[src/rtl/data_mem_port.sv]
// Memory-stage data port: one load/store per instruction becomes one or two
// word-aligned bus beats; the pipeline is stalled until the access completes.
module data_mem_port #(
  parameter int ADDR_W = 32
) (
  input  logic              clk,
  input  logic              rst_n,
  input  logic              store_mem,
  input  logic              load_mem,
  input  logic [1:0]        size,
  input  logic              load_unsigned,
  input  logic [ADDR_W-1:0] addr,
  input  logic [31:0]       wdata,
  output logic              stall,
  output logic              load_valid,
  output logic [31:0]       load_data,
  output logic              bus_req,
  input  logic              bus_ready,
  output logic              bus_we,
  output logic [ADDR_W-1:0] bus_addr,
  output logic [3:0]        bus_wstrb,
  output logic [31:0]       bus_wdata,
  input  logic              bus_rvalid,
  input  logic [31:0]       bus_rdata
);

  typedef enum logic [2:0] {IDLE, REQ0, WAIT0, REQ1, WAIT1, DONE} state_t;

  state_t      state;
  logic [1:0]  off_q;
  logic [1:0]  size_q;
  logic        uns_q;
  logic        split_q;
  logic [3:0]  strb1_q;
  logic [31:0] wdata1_q;
  logic [31:0] beat0_q;

  logic [7:0]  base_mask;
  logic [7:0]  lane_mask;
  logic [63:0] wd_lanes;

  // Shifting over two words: the upper nibble/word is exactly the beat-1 share.
  always_comb begin
    base_mask = 8'h0F;
    case (size)
      2'd1:    base_mask = 8'h01;
      2'd2:    base_mask = 8'h03;
      default: base_mask = 8'h0F;
    endcase
    lane_mask = base_mask << addr[1:0];
    wd_lanes  = {32'h0, wdata} << {addr[1:0], 3'b000};
  end

  always_comb begin
    stall = 1'b0;
    if (state == IDLE)
      stall = store_mem | load_mem;
    else if (state != DONE)
      stall = 1'b1;
  end

  function automatic logic [31:0] assemble(input logic [31:0] b0, input logic [31:0] b1,
                                           input logic [1:0] off, input logic [1:0] sz,
                                           input logic uns);
    logic [63:0] cat;
    logic [31:0] r;
    cat = {b1, b0} >> {off, 3'b000};
    r   = cat[31:0];
    case (sz)
      2'd1:    assemble = uns ? {24'h0, r[7:0]}  : {{24{r[7]}},  r[7:0]};
      2'd2:    assemble = uns ? {16'h0, r[15:0]} : {{16{r[15]}}, r[15:0]};
      default: assemble = r;
    endcase
  endfunction

  always_ff @(posedge clk or negedge rst_n) begin
    if (!rst_n) begin
      state      <= IDLE;
      bus_req    <= '0;
      bus_we     <= '0;
      bus_addr   <= '0;
      bus_wstrb  <= '0;
      bus_wdata  <= '0;
      load_valid <= '0;
      load_data  <= '0;
      off_q      <= '0;
      size_q     <= '0;
      uns_q      <= '0;
      split_q    <= '0;
      strb1_q    <= '0;
      wdata1_q   <= '0;
      beat0_q    <= '0;
    end else begin
      case (state)
        IDLE: begin
          load_valid <= 1'b0;
          if (store_mem | load_mem) begin
            state     <= REQ0;
            bus_req   <= 1'b1;
            bus_we    <= store_mem;
            bus_addr  <= {addr[ADDR_W-1:2], 2'b00};
            bus_wstrb <= store_mem ? lane_mask[3:0]  : '0;
            bus_wdata <= store_mem ? wd_lanes[31:0]  : '0;
            strb1_q   <= store_mem ? lane_mask[7:4]  : '0;
            wdata1_q  <= store_mem ? wd_lanes[63:32] : '0;
            off_q     <= addr[1:0];
            size_q    <= size;
            uns_q     <= load_unsigned;
            split_q   <= |lane_mask[7:4];
            beat0_q   <= '0;
          end
        end
        REQ0: begin
          if (bus_ready) begin
            if (bus_we && split_q) begin
              state     <= REQ1;
              bus_addr  <= bus_addr + ADDR_W'(4);
              bus_wstrb <= strb1_q;
              bus_wdata <= wdata1_q;
            end else begin
              bus_req <= 1'b0;
              state   <= bus_we ? DONE : WAIT0;
            end
          end
        end
        WAIT0: begin
          if (bus_rvalid) begin
            beat0_q <= bus_rdata;
            if (split_q) begin
              state    <= REQ1;
              bus_req  <= 1'b1;
              bus_addr <= bus_addr + ADDR_W'(4);
            end else begin
              state      <= DONE;
              load_valid <= 1'b1;
              load_data  <= assemble(bus_rdata, 32'h0, off_q, size_q, uns_q);
            end
          end
        end
        REQ1: begin
          if (bus_ready) begin
            bus_req <= 1'b0;
            state   <= bus_we ? DONE : WAIT1;
          end
        end
        WAIT1: begin
          if (bus_rvalid) begin
            state      <= DONE;
            load_valid <= 1'b1;
            load_data  <= assemble(beat0_q, bus_rdata, off_q, size_q, uns_q);
          end
        end
        DONE: begin
          load_valid <= 1'b0;
          state      <= IDLE;
        end
        default: state <= IDLE;
      endcase
    end
  end

endmodule

[config.mk]
export PLATFORM = ihp-sg13g2
export DESIGN_NAME = data_mem_port
export DESIGN_NICKNAME = d
export VERILOG_FILES = /design/src/rtl/data_mem_port.sv
export SDC_FILE = /design/constraint.sdc
export NUM_CORES = 1
export LEC_CHECK = 0
export ABC_AREA = 1
export ABC_CLOCK_PERIOD_IN_PS = 3200
export BUFFER_PORTS_ARGS = -buffer_cell sg13g2_buf_1
export CAP_MARGIN = 25
export CORE_MARGIN = 22
export CORE_UTILIZATION = 42
export CTS_BUF_LIST = sg13g2_buf_4
export CTS_CLUSTER_SIZE = 7
export DETAILED_ROUTE_END_ITERATION = 12
export RECOVER_POWER = 100
export SKIP_LAST_GASP = 1
export SYNTH_ARGS = -nofsm -noshare
export SYNTH_HDL_FRONTEND = slang
export SYNTH_SLANG_ARGS = --single-unit
[constraint.sdc]
create_clock -name clk -period 3.2 [get_ports clk]
set_input_delay 0.16 -clock clk [delete_from_list [all_inputs] [get_ports clk]]
set_output_delay 0.16 -clock clk [all_outputs]
set_load 0.03 [all_outputs]
# ---- After elaboration in Yosys (flattened, before gate mapping)
# Cells that the tools add are included.
dict set report classes {
  n_eq_ne 19
  n_bitwise 1
  add_sub_neg 1
  reduce_logical 18
  muxes 55
  shifts 4
}
# op n
set op_table {}
lappend op_table {{32-bit 2-to-1 mux} 19}
lappend op_table {{32-bit case mux with 2 select lines} 5}
lappend op_table {{32-bit case mux with 3 select lines} 1}
lappend op_table {{32-bit by 5-bit left shift with 64-bit output} 1}
lappend op_table {{64-bit by 5-bit right shift with 32-bit output} 1}
lappend op_table {{32-bit by 3-bit adder with 32-bit output, second input constant} 1}
lappend op_table {{32-bit by 5-bit right shift with 32-bit output} 1}
lappend op_table {{3-bit 2-to-1 mux} 8}
lappend op_table {{4-bit 2-to-1 mux} 5}
lappend op_table {{2-bit inequality test, second input constant} 8}
lappend op_table {{4-bit case mux with 2 select lines} 2}
lappend op_table {{3-bit case mux with 5 select lines} 1}
lappend op_table {{1-bit 2-to-1 mux} 12}
lappend op_table {{4-bit AND reduction} 3}
lappend op_table {{8-bit by 2-bit left shift with 8-bit output} 1}
lappend op_table {{7-bit AND reduction} 1}
lappend op_table {{3-bit by 2-bit equality test with 1-bit output, second input constant} 2}
lappend op_table {{3-bit equality test, second input constant} 2}
lappend op_table {{6-bit AND reduction} 1}
lappend op_table {{2-bit nonzero test} 3}
lappend op_table {{3-bit nonzero test} 2}
lappend op_table {{5-bit AND reduction} 1}
lappend op_table {{2-bit by 1-bit equality test with 1-bit output, second input constant} 2}
lappend op_table {{2-bit equality test, second input constant} 2}
lappend op_table {{13 further kinds} 13}
dict set report word_totals {
  reg_bits 180
  wordCells 113
  input_bits 105
}

# ---- Depth between registers and ports, before layout
# Gate-level depths: netlist of the first run.
dict set report depth {
  ltp_word 6
  ltp_mapped 17
  ltp_nobuf 16
}

# ---- Worst setup path after synthesis of the first run
# Ideal clock, no wire load.
dict set report synth_timing {
  path_kind {flip-flop to flip-flop}
  startpoint {register bus_addr[3]}
  endpoint {register bus_addr[31]}
  setup_ns 0.118
  setup_slack_ns 0.786
  path_buffers 1
  period_less_slack_ns 2.414
  path_stages_with_launch 17
  t_arrival_ns 2.295
  path_cell_list {dfrbpq_1 nand3_1 nor3_2 nand4_1 nor3_2 nand4_1 nor3_2 nand4_1 nor3_2 nand4_1 buf_4 nor3_2 nand3_1 nand2_1 nand3_1 nand2_1 nand2_2}
}
dict set report synth_via {
  elab_chain_len 4
  elab_cells_between_ends 6
  cone_classes {1 x add/sub; 5 x mux}
}
# element line_no
set synth_lines {}
lappend synth_lines {{start: declaration} 20} ;# output logic [ADDR_W-1:0] bus_addr,
lappend synth_lines {{start signal: assignment} 101} ;# bus_addr <= {addr[ADDR_W-1:2], 2'b00};
lappend synth_lines {{start signal: assignment} 117} ;# bus_addr <= bus_addr + ADDR_W'(4);
lappend synth_lines {{start signal: assignment} 132} ;# bus_addr <= bus_addr + ADDR_W'(4);
lappend synth_lines {{32-bit by 3-bit adder with 32-bit output (*)} {117, 132}}
lappend synth_lines {{32-bit 2-to-1 mux (on tied branches)} {129, 115}}
lappend synth_lines {{32-bit 2-to-1 mux (on tied branches)} {127, 114}}
lappend synth_lines {{32-bit case mux with 3 select lines (*)} 94} ;# case (state)
# Every way passes the cells marked *; elsewhere a longest branch is shown, timed or not. The select of a mux whose other input is x is not followed.
# A chain may end at the register's enable or synchronous reset.

# ---- Worst setup path after layout of the first run
dict set report layout_timing {
  startpoint {register bus_addr[3]}
  endpoint {register bus_addr[29]}
}
# The elaborated chain is that of the path after synthesis.

==> impl_results.md, run 1 <==
- Die H: 250 um
- Cell row count: 54
- Main synth FF type: dfrbpq_1
- Io pins: 209
- Leak: 1380 nW
- CTS tree: done
- Req. time, crit path: 3.46 ns
- Outcome: complete, but fails checks
- Setup WS pre-CTS: 0.267 ns
- Grt ovf: 0
- DIE AREA: 62,600 sq um
- Buffers and inverters on the worst path: 1
- Worst path arrival time: 3.10 ns
- Clock transition at path regs: 0.05 ns
- Non-Filler Instances: 1,675
- Pin count of the biggest net entering global routing: 17
- Maximum vdd ir drop: 7990 uV
- Avg Cell Area, Syn: 13.7 sq um
- Final setup fails: 0
- Util after Layout: 0.508
- Cell Chain, Critical Path: nand3_1, nor3_2, nand4_1, nor3_2, nand4_1, nor3_2, nand4_1, nor3_2, nand4_1, buf_1, nor3_2, nand2b_2, a21oi_1, nand2_1, a21oi_1
- GPL Wtd Cong: 0.552
- Max-fanout violation count: 1
- Clock root buffer master: buf_4
- Fin crit share: 0.888
- Post-route setup slack: 0.357 ns
- Core footprint: 42,000 sq um
- Maxcap violations: 0
- Pin slew with the least headroom to its limit: 0.535 ns
- Clock Skews: 0.0238 ns
- Die X: 250 um
- Max clock buf depth: 3
- Post-route cell area: 21,300 sq um
- Final max-slew violation count: 0
- Syn. warnings: 1
- Number of CTS-inserted buffers: 49
- Pwr/cell area: 459 nW/um^2
- Endpoints failing hold: 0
- Failing checks: fanout limit
- Inserted Diodes: 0
- Vias: 10,400
- Hold path cells: 3
- Number of global-route vias before repair: 10,100
- Most used cell, CP: nor3_2
- Synthesis-stage register bit count: 169
- # clock sinks: 169
- TNS Setup: 0 ns
- Register area share after synthesis: 0.463
- R2R depth: 15
- Fmax: 352 MHz
- Yosys top cell area share: 0.463
- Synth-to-Final Area Change: 19.4%
- Final ANT Viol Nets: 0
- Wire per inst: 28.3 um
- HPWL Detailed: 38,100 um
- Placed Area: 19,800 sq um
- GRT Util Overall: 0.0985
- Number of H-tree levels: 5
- CP max stage delay: 0.28 ns
- Input/output buffers: 206
- Layout cell share with drive strength beyond 1: 0.0346
- Critical path fanouts, max: 6
- Post-route minimum period: 2.84 ns
- Dpl cells: 1,565
- Via/cell ratio: 6.21
- 1st-pass router iterations: 5
- Cell area after synthesis: 17,900 sq um
- Endpoint class of the critical path: flip-flop
- DRC: 0
- First-pass GRT wire length: 70,300 um
- Hold crit path type: in -> reg
- Crit path launch type: flip-flop
- Total wire length: 47,400 um
- Nets: 1,773
- Most frequent cells in the layout: buf_1 (359), o21ai_1 (262), nand2_1 (195), dfrbpq_1 (169), inv_1 (151)
- Iter 0 DRT Violations: 828
- Post-synthesis cell type count: 27
- Commonest non-fill, non-tap cell in the layout: buf_1
- Gate count of the mapped netlist: 1,300
- Delay-heaviest family, CP: simple AND/OR/NAND/NOR gates
- Tap cell count: 0
- Post-CTS resize count: 0
- RSZ-0062 raised after global routing: false
- Initial antenna violation count: 0
- Max transition margin: 0.787
- Post-synth top area cell: dfrbpq_1
- WP depth: 15
- WS Path Type: reg -> reg
- Initial Util: 0.425
- Ranking of synthesized cells by area: dfrbpq_1 (46%), o21ai_1 (13%), nand2_1 (7.9%)
- Worst-Skew Late Latency: 0.40 ns
- Worst path slowest cell: nand4_1
==> flip-flops by register name (all words and copies together) (netlist names) <==
| name | flops |
|---|---|
| load_data | 32 |
| beat0_q | 32 |
| uns_q | 1 |
| bus_req | 1 |
| strb1_q | 3 |
| bus_we | 1 |
| load_valid | 1 |
| off_q | 2 |
| size_q | 2 |
| split_q | 1 |
| bus_wdata | 32 |
| bus_wstrb | 4 |
| state | 3 |
| wdata1_q | 24 |
| bus_addr | 30 |
==> power breakdown <==
group          switching, mW  internal (mW)
registers              0.338           4.17
logic                   2.87           1.31
clock network          0.546          0.569
total                   3.75           6.05
==> Yosys cell counts (5+ instances only) <==
library cell,instances
nor2b_1,5
mux2_1,18
nor3_2,5
nor3_1,5
a22oi_1,32
xnor2_1,10
buf_1,88
nand3_1,93
a21o_1,25
o21ai_1,262
nand2b_1,44
nand2_1,195
a21oi_1,116
nand4_1,8
dfrbpq_1,169
inv_1,141
nor2_1,66
==> tightest hold or removal path, cell delays in order <==
cell	delay [ns]
buf_1	0.09
nand3_1	0.06
o21ai_1	0.05
==> area by class of cell <==
cell class / count / area (sq um)
clock buffer: 49 / 711
clock inverter: 9 / 49.0
fill: 2521 / 20700
inverter: 144 / 787
multi-input combinational: 893 / 8070
sequential: 169 / 8280
tie: 2 / 14.5
timing repair buffer: 409 / 3420
==> layer usage <==
| layer | part of all wire | up-vias | global-route usage | wire length, um |
|---|---|---|---|---|
| Metal5 | 0.00084 | - | 0 | 40 |
| Metal4 | 0.063 | 6 | 0.00606 | 3000 |
| Metal2 | 0.50 | 4774 | 0.246 | 23500 |
| Metal3 | 0.44 | 393 | 0.153 | 20900 |
| Metal1 | - | 5234 | - | - |
==> cell families after synthesis <==
group,after synthesis,share of synthesized area
buffers and inverters,237,0.0845
DFF,169,0.463
other,1,0.000406
and+or+nand+nor,428,0.195
muxes,18,0.0183
xor gates and xnor gates,10,0.00812
AOI/OAI and AO/OA,437,0.231
==> final timing paths <==
| path | from | to | slack, ns |
|---|---|---|---|
| setup / recovery | bus_addr[3] | bus_addr[29] | 0.36 |
| hold / removal | bus_rdata[7] | beat0_q[7] | 0.02 |
| setup reg to reg | bus_addr[3] | bus_addr[29] | 0.36 |
| hold reg to reg | wdata1_q[5] | wdata1_q[5] | 0.29 |
| max in group asynchronous | rst_n | bus_addr[15] | 2.19 |
| min in group asynchronous | rst_n | bus_addr[3] | 0.25 |
==> through the flow <==
step / hold WS [ns] / total power [mW]
after floorplan: 0.257 / 7.35
after global placement: 0.280 / 8.62
after detailed placement: 0.283 / 8.68
after CTS: 0.00118 / 9.83
after global routing: -0.00254 / 10.4
final: 0.0192 / 9.80
==> what timing repair did <==
item | 4_1_cts | 5_1_grt
setup buffers | 0 | 2
setup endpoints to repair | 0 | 3
hold buffers | 43 | 7
endpoints found under the hold margin | 42 | 7
Note: power is estimated with default switching activity, not from simulation.
==> inputs of run 2 (changes only) <==
- RECOVER_POWER: 100 -> 25
- SLEW_MARGIN: unset -> 10
==> impl_results.md, run 2 (synthesized netlist as in run 1, its figures left out) <==
- Worst-Skew Late Latency: 0.40 ns
- Clock network power share: 0.113
- R2R depth: 15
- Setup WS pre-CTS: 0.267 ns
- Most frequent cells in the layout: buf_1 (357), o21ai_1 (262), nand2_1 (195), dfrbpq_1 (169), inv_1 (150)
- Die X: 250 um
- Layout cell share with drive strength beyond 1: 0.0370
- Initial antenna violation count: 0
- Tap cell count: 0
- Iter 0 DRT Violations: 758
- Hold path cells: 3
- Outcome: complete, but fails checks
- Io pins: 209
- Metal2 Use GR: 0.246
- DIE AREA: 62,600 sq um
- Fmax: 353 MHz
- Grt ovf: 0
- TNS Setup: 0 ns
- Number of CTS-inserted buffers: 49
- Failing checks: fanout limit
- Die H: 250 um
- WS Path Type: reg -> reg
- Total wire length: 47,400 um
- Maximum vdd ir drop: 8000 uV
- Top Usage Layer GRT: Metal2
- Gate power share: 0.426
- GRT Util Overall: 0.0985
- Post-route setup slack: 0.364 ns
- GPL Wtd Cong: 0.552
- Crit Reg-Reg Startpoint: bus_addr[3]
- Util after Layout: 0.508
- Max transition margin: 0.791
- Pin count of the biggest net entering global routing: 17
- Req. time, crit path: 3.46 ns
- Fin crit share: 0.886
- CTS tree: done
- Switching Fraction: 0.382
- Final setup fails: 0
- HPWL Detailed: 38,100 um
- 1st-pass router iterations: 5
- First-pass GRT wire length: 70,300 um
- Worst path arrival time: 3.09 ns
- Hold Path End: beat0_q[7]
- Biggest regs: beat0_q x32, bus_wdata x32, load_data x32
- FF-to-FF setup slack: 0.36 ns
- Critical path fanouts, max: 6
- Power Internal: 6.06 mW
- Synth-to-Final Area Change: 19.5%
- Number of H-tree levels: 5
- Wire per inst: 28.3 um
- Pwr/cell area: 459 nW/um^2
- RSZ-0062 raised after global routing: false
- Endpoints failing hold: 0
- # clock sinks: 169
- Metal3 usage: 0.153
- Metal4 usage: 0.00606
- Endpoint class of the critical path: flip-flop
- Maxcap violations: 0
- Clock root buffer master: buf_4
- Final ANT Viol Nets: 0
- Cell row count: 54
- Sequential Power Share: 0.460
- Post-route minimum period: 2.84 ns
- Via/cell ratio: 6.24
- R2R Path End: bus_addr[29]
- Commonest non-fill, non-tap cell in the layout: buf_1
- P_sw: 3.74 mW
- Initial Util: 0.425
- DRC: 0
- Inserted Diodes: 0
- Leak: 1380 nW
- Max-fanout violation count: 1
- Pin slew with the least headroom to its limit: 0.524 ns
- Clock transition at path regs: 0.05 ns
- Core footprint: 42,000 sq um
- Hold crit path type: in -> reg
- Nets: 1,773
- Clock Skews: 0.0232 ns
- Final max-slew violation count: 0
- Input/output buffers: 206
- Number of global-route vias before repair: 10,100
- Crit path launch type: flip-flop
- Hold_ws: 0.0235 ns
- Vias: 10,500
- HP Start: bus_rdata[7]
- Max clock buf depth: 3
==> run 2: layout make-up <==
type | count | area (sq um)
Clock buffer | 49 | 711
Clock inverter | 9 | 49.0
Fill cell | 2519 | 20700
Inverter | 144 | 789
Multi-Input combinational cell | 893 | 8080
Sequential cell | 169 | 8280
Tie cell | 2 | 14.5
Timing Repair Buffer | 409 | 3430
==> run 2: repair_timing <==
item                                    CTS  global route
setup buffers                             0             2
endpoints found under the setup margin    0             3
resized for setup                         0             0
endpoints found under the hold margin    42             7
hold buffers                             43             7
==> run 2: how the worst max path moves through the flow <==
stage / startpoint / to / slack, ns / cells after the start
finish: bus_addr[3] / bus_addr[29] / 0.36 / 15
global route: bus_addr[3] / bus_addr[29] / 0.08 / 15
CTS: bus_addr[3] / bus_addr[29] / 0.25 / 14
detailed placement: bus_addr[3] / bus_addr[29] / 0.27 / 14
global placement: bus_addr[3] / bus_addr[31] / 0.39 / 15
floorplan: bus_addr[3] / bus_addr[31] / 0.79 / 16
==> run 2: worst max-delay path: stages, from the launching register on <==
cell and delay, ns:
dfrbpq_1 0.21, nand3_1 0.22, nor3_2 0.17, nand4_1 0.23
nor3_2 0.14, nand4_1 0.26, nor3_2 0.18, nand4_1 0.28
nor3_2 0.19, nand4_1 0.15, buf_4 0.11, nor3_2 0.22
nand2b_2 0.10, a21oi_1 0.08, nand2_1 0.05, a21oi_1 0.08
==> run 2: power groups by stage <==
stage               Clock (mW)  Combinational, mW  Sequential, mW
floorplan                    0               2.34            5.01
global placement             0               4.08            4.53
detailed placement           0               4.13            4.55
CTS                       1.13               4.18            4.52
global route              1.22               4.65            4.58
finish                    1.11               4.18            4.51
==> run 2: through the flow <==
stage | cell area (sq um) | cells | total power, mW
after floorplan | 17900 | 1301 | 7.35
after global placement | 19800 | 1565 | 8.62
after detailed placement | 19800 | 1565 | 8.68
after CTS | 21200 | 1666 | 9.83
after global routing | 21400 | 1675 | 10.5
final | 21400 | 1675 | 9.80
==> run 2: per-layer routing <==
metal,wire length [um],vias to the layer above
Metal1,-,5231
Metal2,23400,4784
Metal4,3050,10
Metal3,20800,425
Metal5,95,-
==> inputs of run 3 (changes only) <==
--- a/config.mk
+++ b/config.mk
@@ -11,3 +11,2 @@
 export CAP_MARGIN = 25
-export CORE_MARGIN = 22
 export CORE_UTILIZATION = 42
==> constraint.sdc (replaced) <==
create_clock -name clk -period 3.2 [get_ports clk]
set_input_delay 0.64 -clock clk [delete_from_list [all_inputs] [get_ports clk]]
set_output_delay 0.64 -clock clk [all_outputs]
set_load 0.03 [all_outputs]
==> impl_results.md, run 3 (synthesized netlist as in run 1, its figures left out) <==
- Nets: 1,723
- Power Internal: 6.02 mW
- TNS Setup: 0 ns
- WS Path Type: reg -> reg
- Req. time, crit path: 3.49 ns
- GPL Wtd Cong: 0.572
- Input/output buffers: 206
- HPWL Detailed: 36,900 um
- Cell Chain, Critical Path: nand3_1, nor3_2, nand4_1, nor3_2, nand4_1, buf_1, nor3_2, nand4_1, nor3_2, nand4_1, nor3_2, nand3_1, nand2_1, nand3_1, nand2_1, nand2_2
- # clock sinks: 169
- Die X: 241 um
- Synth-to-Final Area Change: 14.8%
- CTS Hold Bufs: 0
- Post-CTS Setup Bufs: 0
- Die H: 241 um
- Max clock buf depth: 3
- Layout cell share with drive strength beyond 1: 0.0369
- Gate power share: 0.422
- Worst path arrival time: 3.02 ns
- Util after Layout: 0.488
- Endpoints failing hold: 0
- Inserted Diodes: 0
- Hold_ws: 0.289 ns
- Switching Fraction: 0.383
- Outcome: complete, but fails checks
- Fill cells: 2,581
- Post-route setup slack: 0.473 ns
- Pwr/cell area: 475 nW/um^2
- Number of H-tree levels: 5
- Io pins: 209
- Fin crit share: 0.852
- Pin slew with the least headroom to its limit: 0.469 ns
- Worst-Skew Late Latency: 0.41 ns
- Post-CTS resize count: 0
- Initial Util: 0.425
- Final max-slew violation count: 0
- Fmax: 367 MHz
- Clock Skews: 0.0186 ns
- Maximum vdd ir drop: 7240 uV
- Post-route minimum period: 2.73 ns
- Cell row count: 54
- Most frequent cells in the layout: buf_1 (359), o21ai_1 (262), nand2_1 (195), dfrbpq_1 (169), inv_1 (150)
- Setup WS pre-CTS: 0.478 ns
- DRC: 0
- RSZ-0062 raised after global routing: false
- Total wire length: 45,100 um
- Most used cell, CP: nor3_2
- CP max stage delay: 0.28 ns
- Post-route cell area: 20,500 sq um
- WL Metal2: 22,300 um
- Crit path launch type: flip-flop
- DR top layer: Metal5
- Dpl cells: 1,567
- First-pass GRT wire length: 68,700 um
- DIE AREA: 58,200 sq um
- Grt ovf: 0
- Delay-heaviest family, CP: simple AND/OR/NAND/NOR gates
- Critical path fanouts, max: 6
- 1st-pass router iterations: 5
- Iter 0 DRT Violations: 696
- Metal3 WL: 20,500 um
- Endpoint class of the critical path: flip-flop
- Sequential Power Share: 0.463
- Worst path slowest cell: nor3_2
- Vias: 10,100
- CTS tree: done
- Clock network power share: 0.115
- Pin count of the biggest net entering global routing: 17
- Core footprint: 42,000 sq um
- Number of CTS-inserted buffers: 49
- Final setup fails: 0
- Via/cell ratio: 6.22
- Final ANT Viol Nets: 0
- Register area: 8280 sq um
- Commonest non-fill, non-tap cell in the layout: buf_1
- Number of global-route vias before repair: 9,966
- Wire per inst: 27.8 um
- Max transition margin: 0.813
- GRT Util Overall: 0.102
- Clock root buffer master: buf_4
- Biggest regs: beat0_q x32, bus_wdata x32, load_data x32
- Multi-input logic area: 8080 sq um
- Maxcap violations: 0
- Hold crit path type: reg -> reg
- Tap cell count: 0
- P_sw: 3.73 mW
- Buffers and inverters on the worst path: 1
- Initial antenna violation count: 0
- Max-fanout violation count: 1
- Non-Filler Instances: 1,625
- Metal4 WL: 2310 um
- Clock transition at path regs: 0.05 ns
- Pwr Total: 9.75 mW
- Leak: 1410 nW
- Failing checks: fanout limit
- Placed Area: 19,800 sq um
## run 3: changes by cell type in the layout (fill, tap and decap cells not counted)
cell / before / now
dlygate4sd3_1: 50 / 0
buf_1: 357 / 359
buf_2: 1 / 0
buf_4: 50 / 49
## run 3: worst paths after layout
check | startpoint | endpoint | slack (ns) | cells after the start
setup / recovery | bus_addr[3] | bus_addr[31] | 0.47 | 16
hold / removal | load_data[13] | load_data[13] | 0.29 | 2
setup reg to reg | bus_addr[3] | bus_addr[31] | 0.47 | 16
hold reg to reg | load_data[13] | load_data[13] | 0.29 | 2
max in group asynchronous | rst_n | beat0_q[21] | 1.79 | 4
min in group asynchronous | rst_n | bus_wdata[22] | 0.74 | 2
## run 3: cell type report
class                      instances  area share
clock inverter                     9     0.00239
tie                                2    0.000707
clock buffer                      49      0.0347
multi-input combinational        893       0.393
sequential                       169       0.403
timing repair buffer             359       0.127
inverter                         144      0.0385
## run 3: layer usage
metal   GRT usage  up-vias
Metal1          -     5133
Metal2      0.249     4628
Metal3      0.165      344
Metal4    0.00240        4
Metal5          0        -
## run 3: power groups by stage
stage | Combinational (mW) | Clock [mW] | Sequential (mW)
floorplan | 2.34 | 0 | 5.01
global route | 4.57 | 1.23 | 4.59
global placement | 4.06 | 0 | 4.54
finish | 4.11 | 1.12 | 4.51
CTS | 4.12 | 1.13 | 4.52
detailed placement | 4.10 | 0 | 4.56
## run 3: worst min-delay path: cells and delay by family (launching register included)
family	cells	cell delay [ns]
AOI/OAI and AO/OA	1	0.04
and+or+nand+nor	1	0.04
DFF	1	0.18
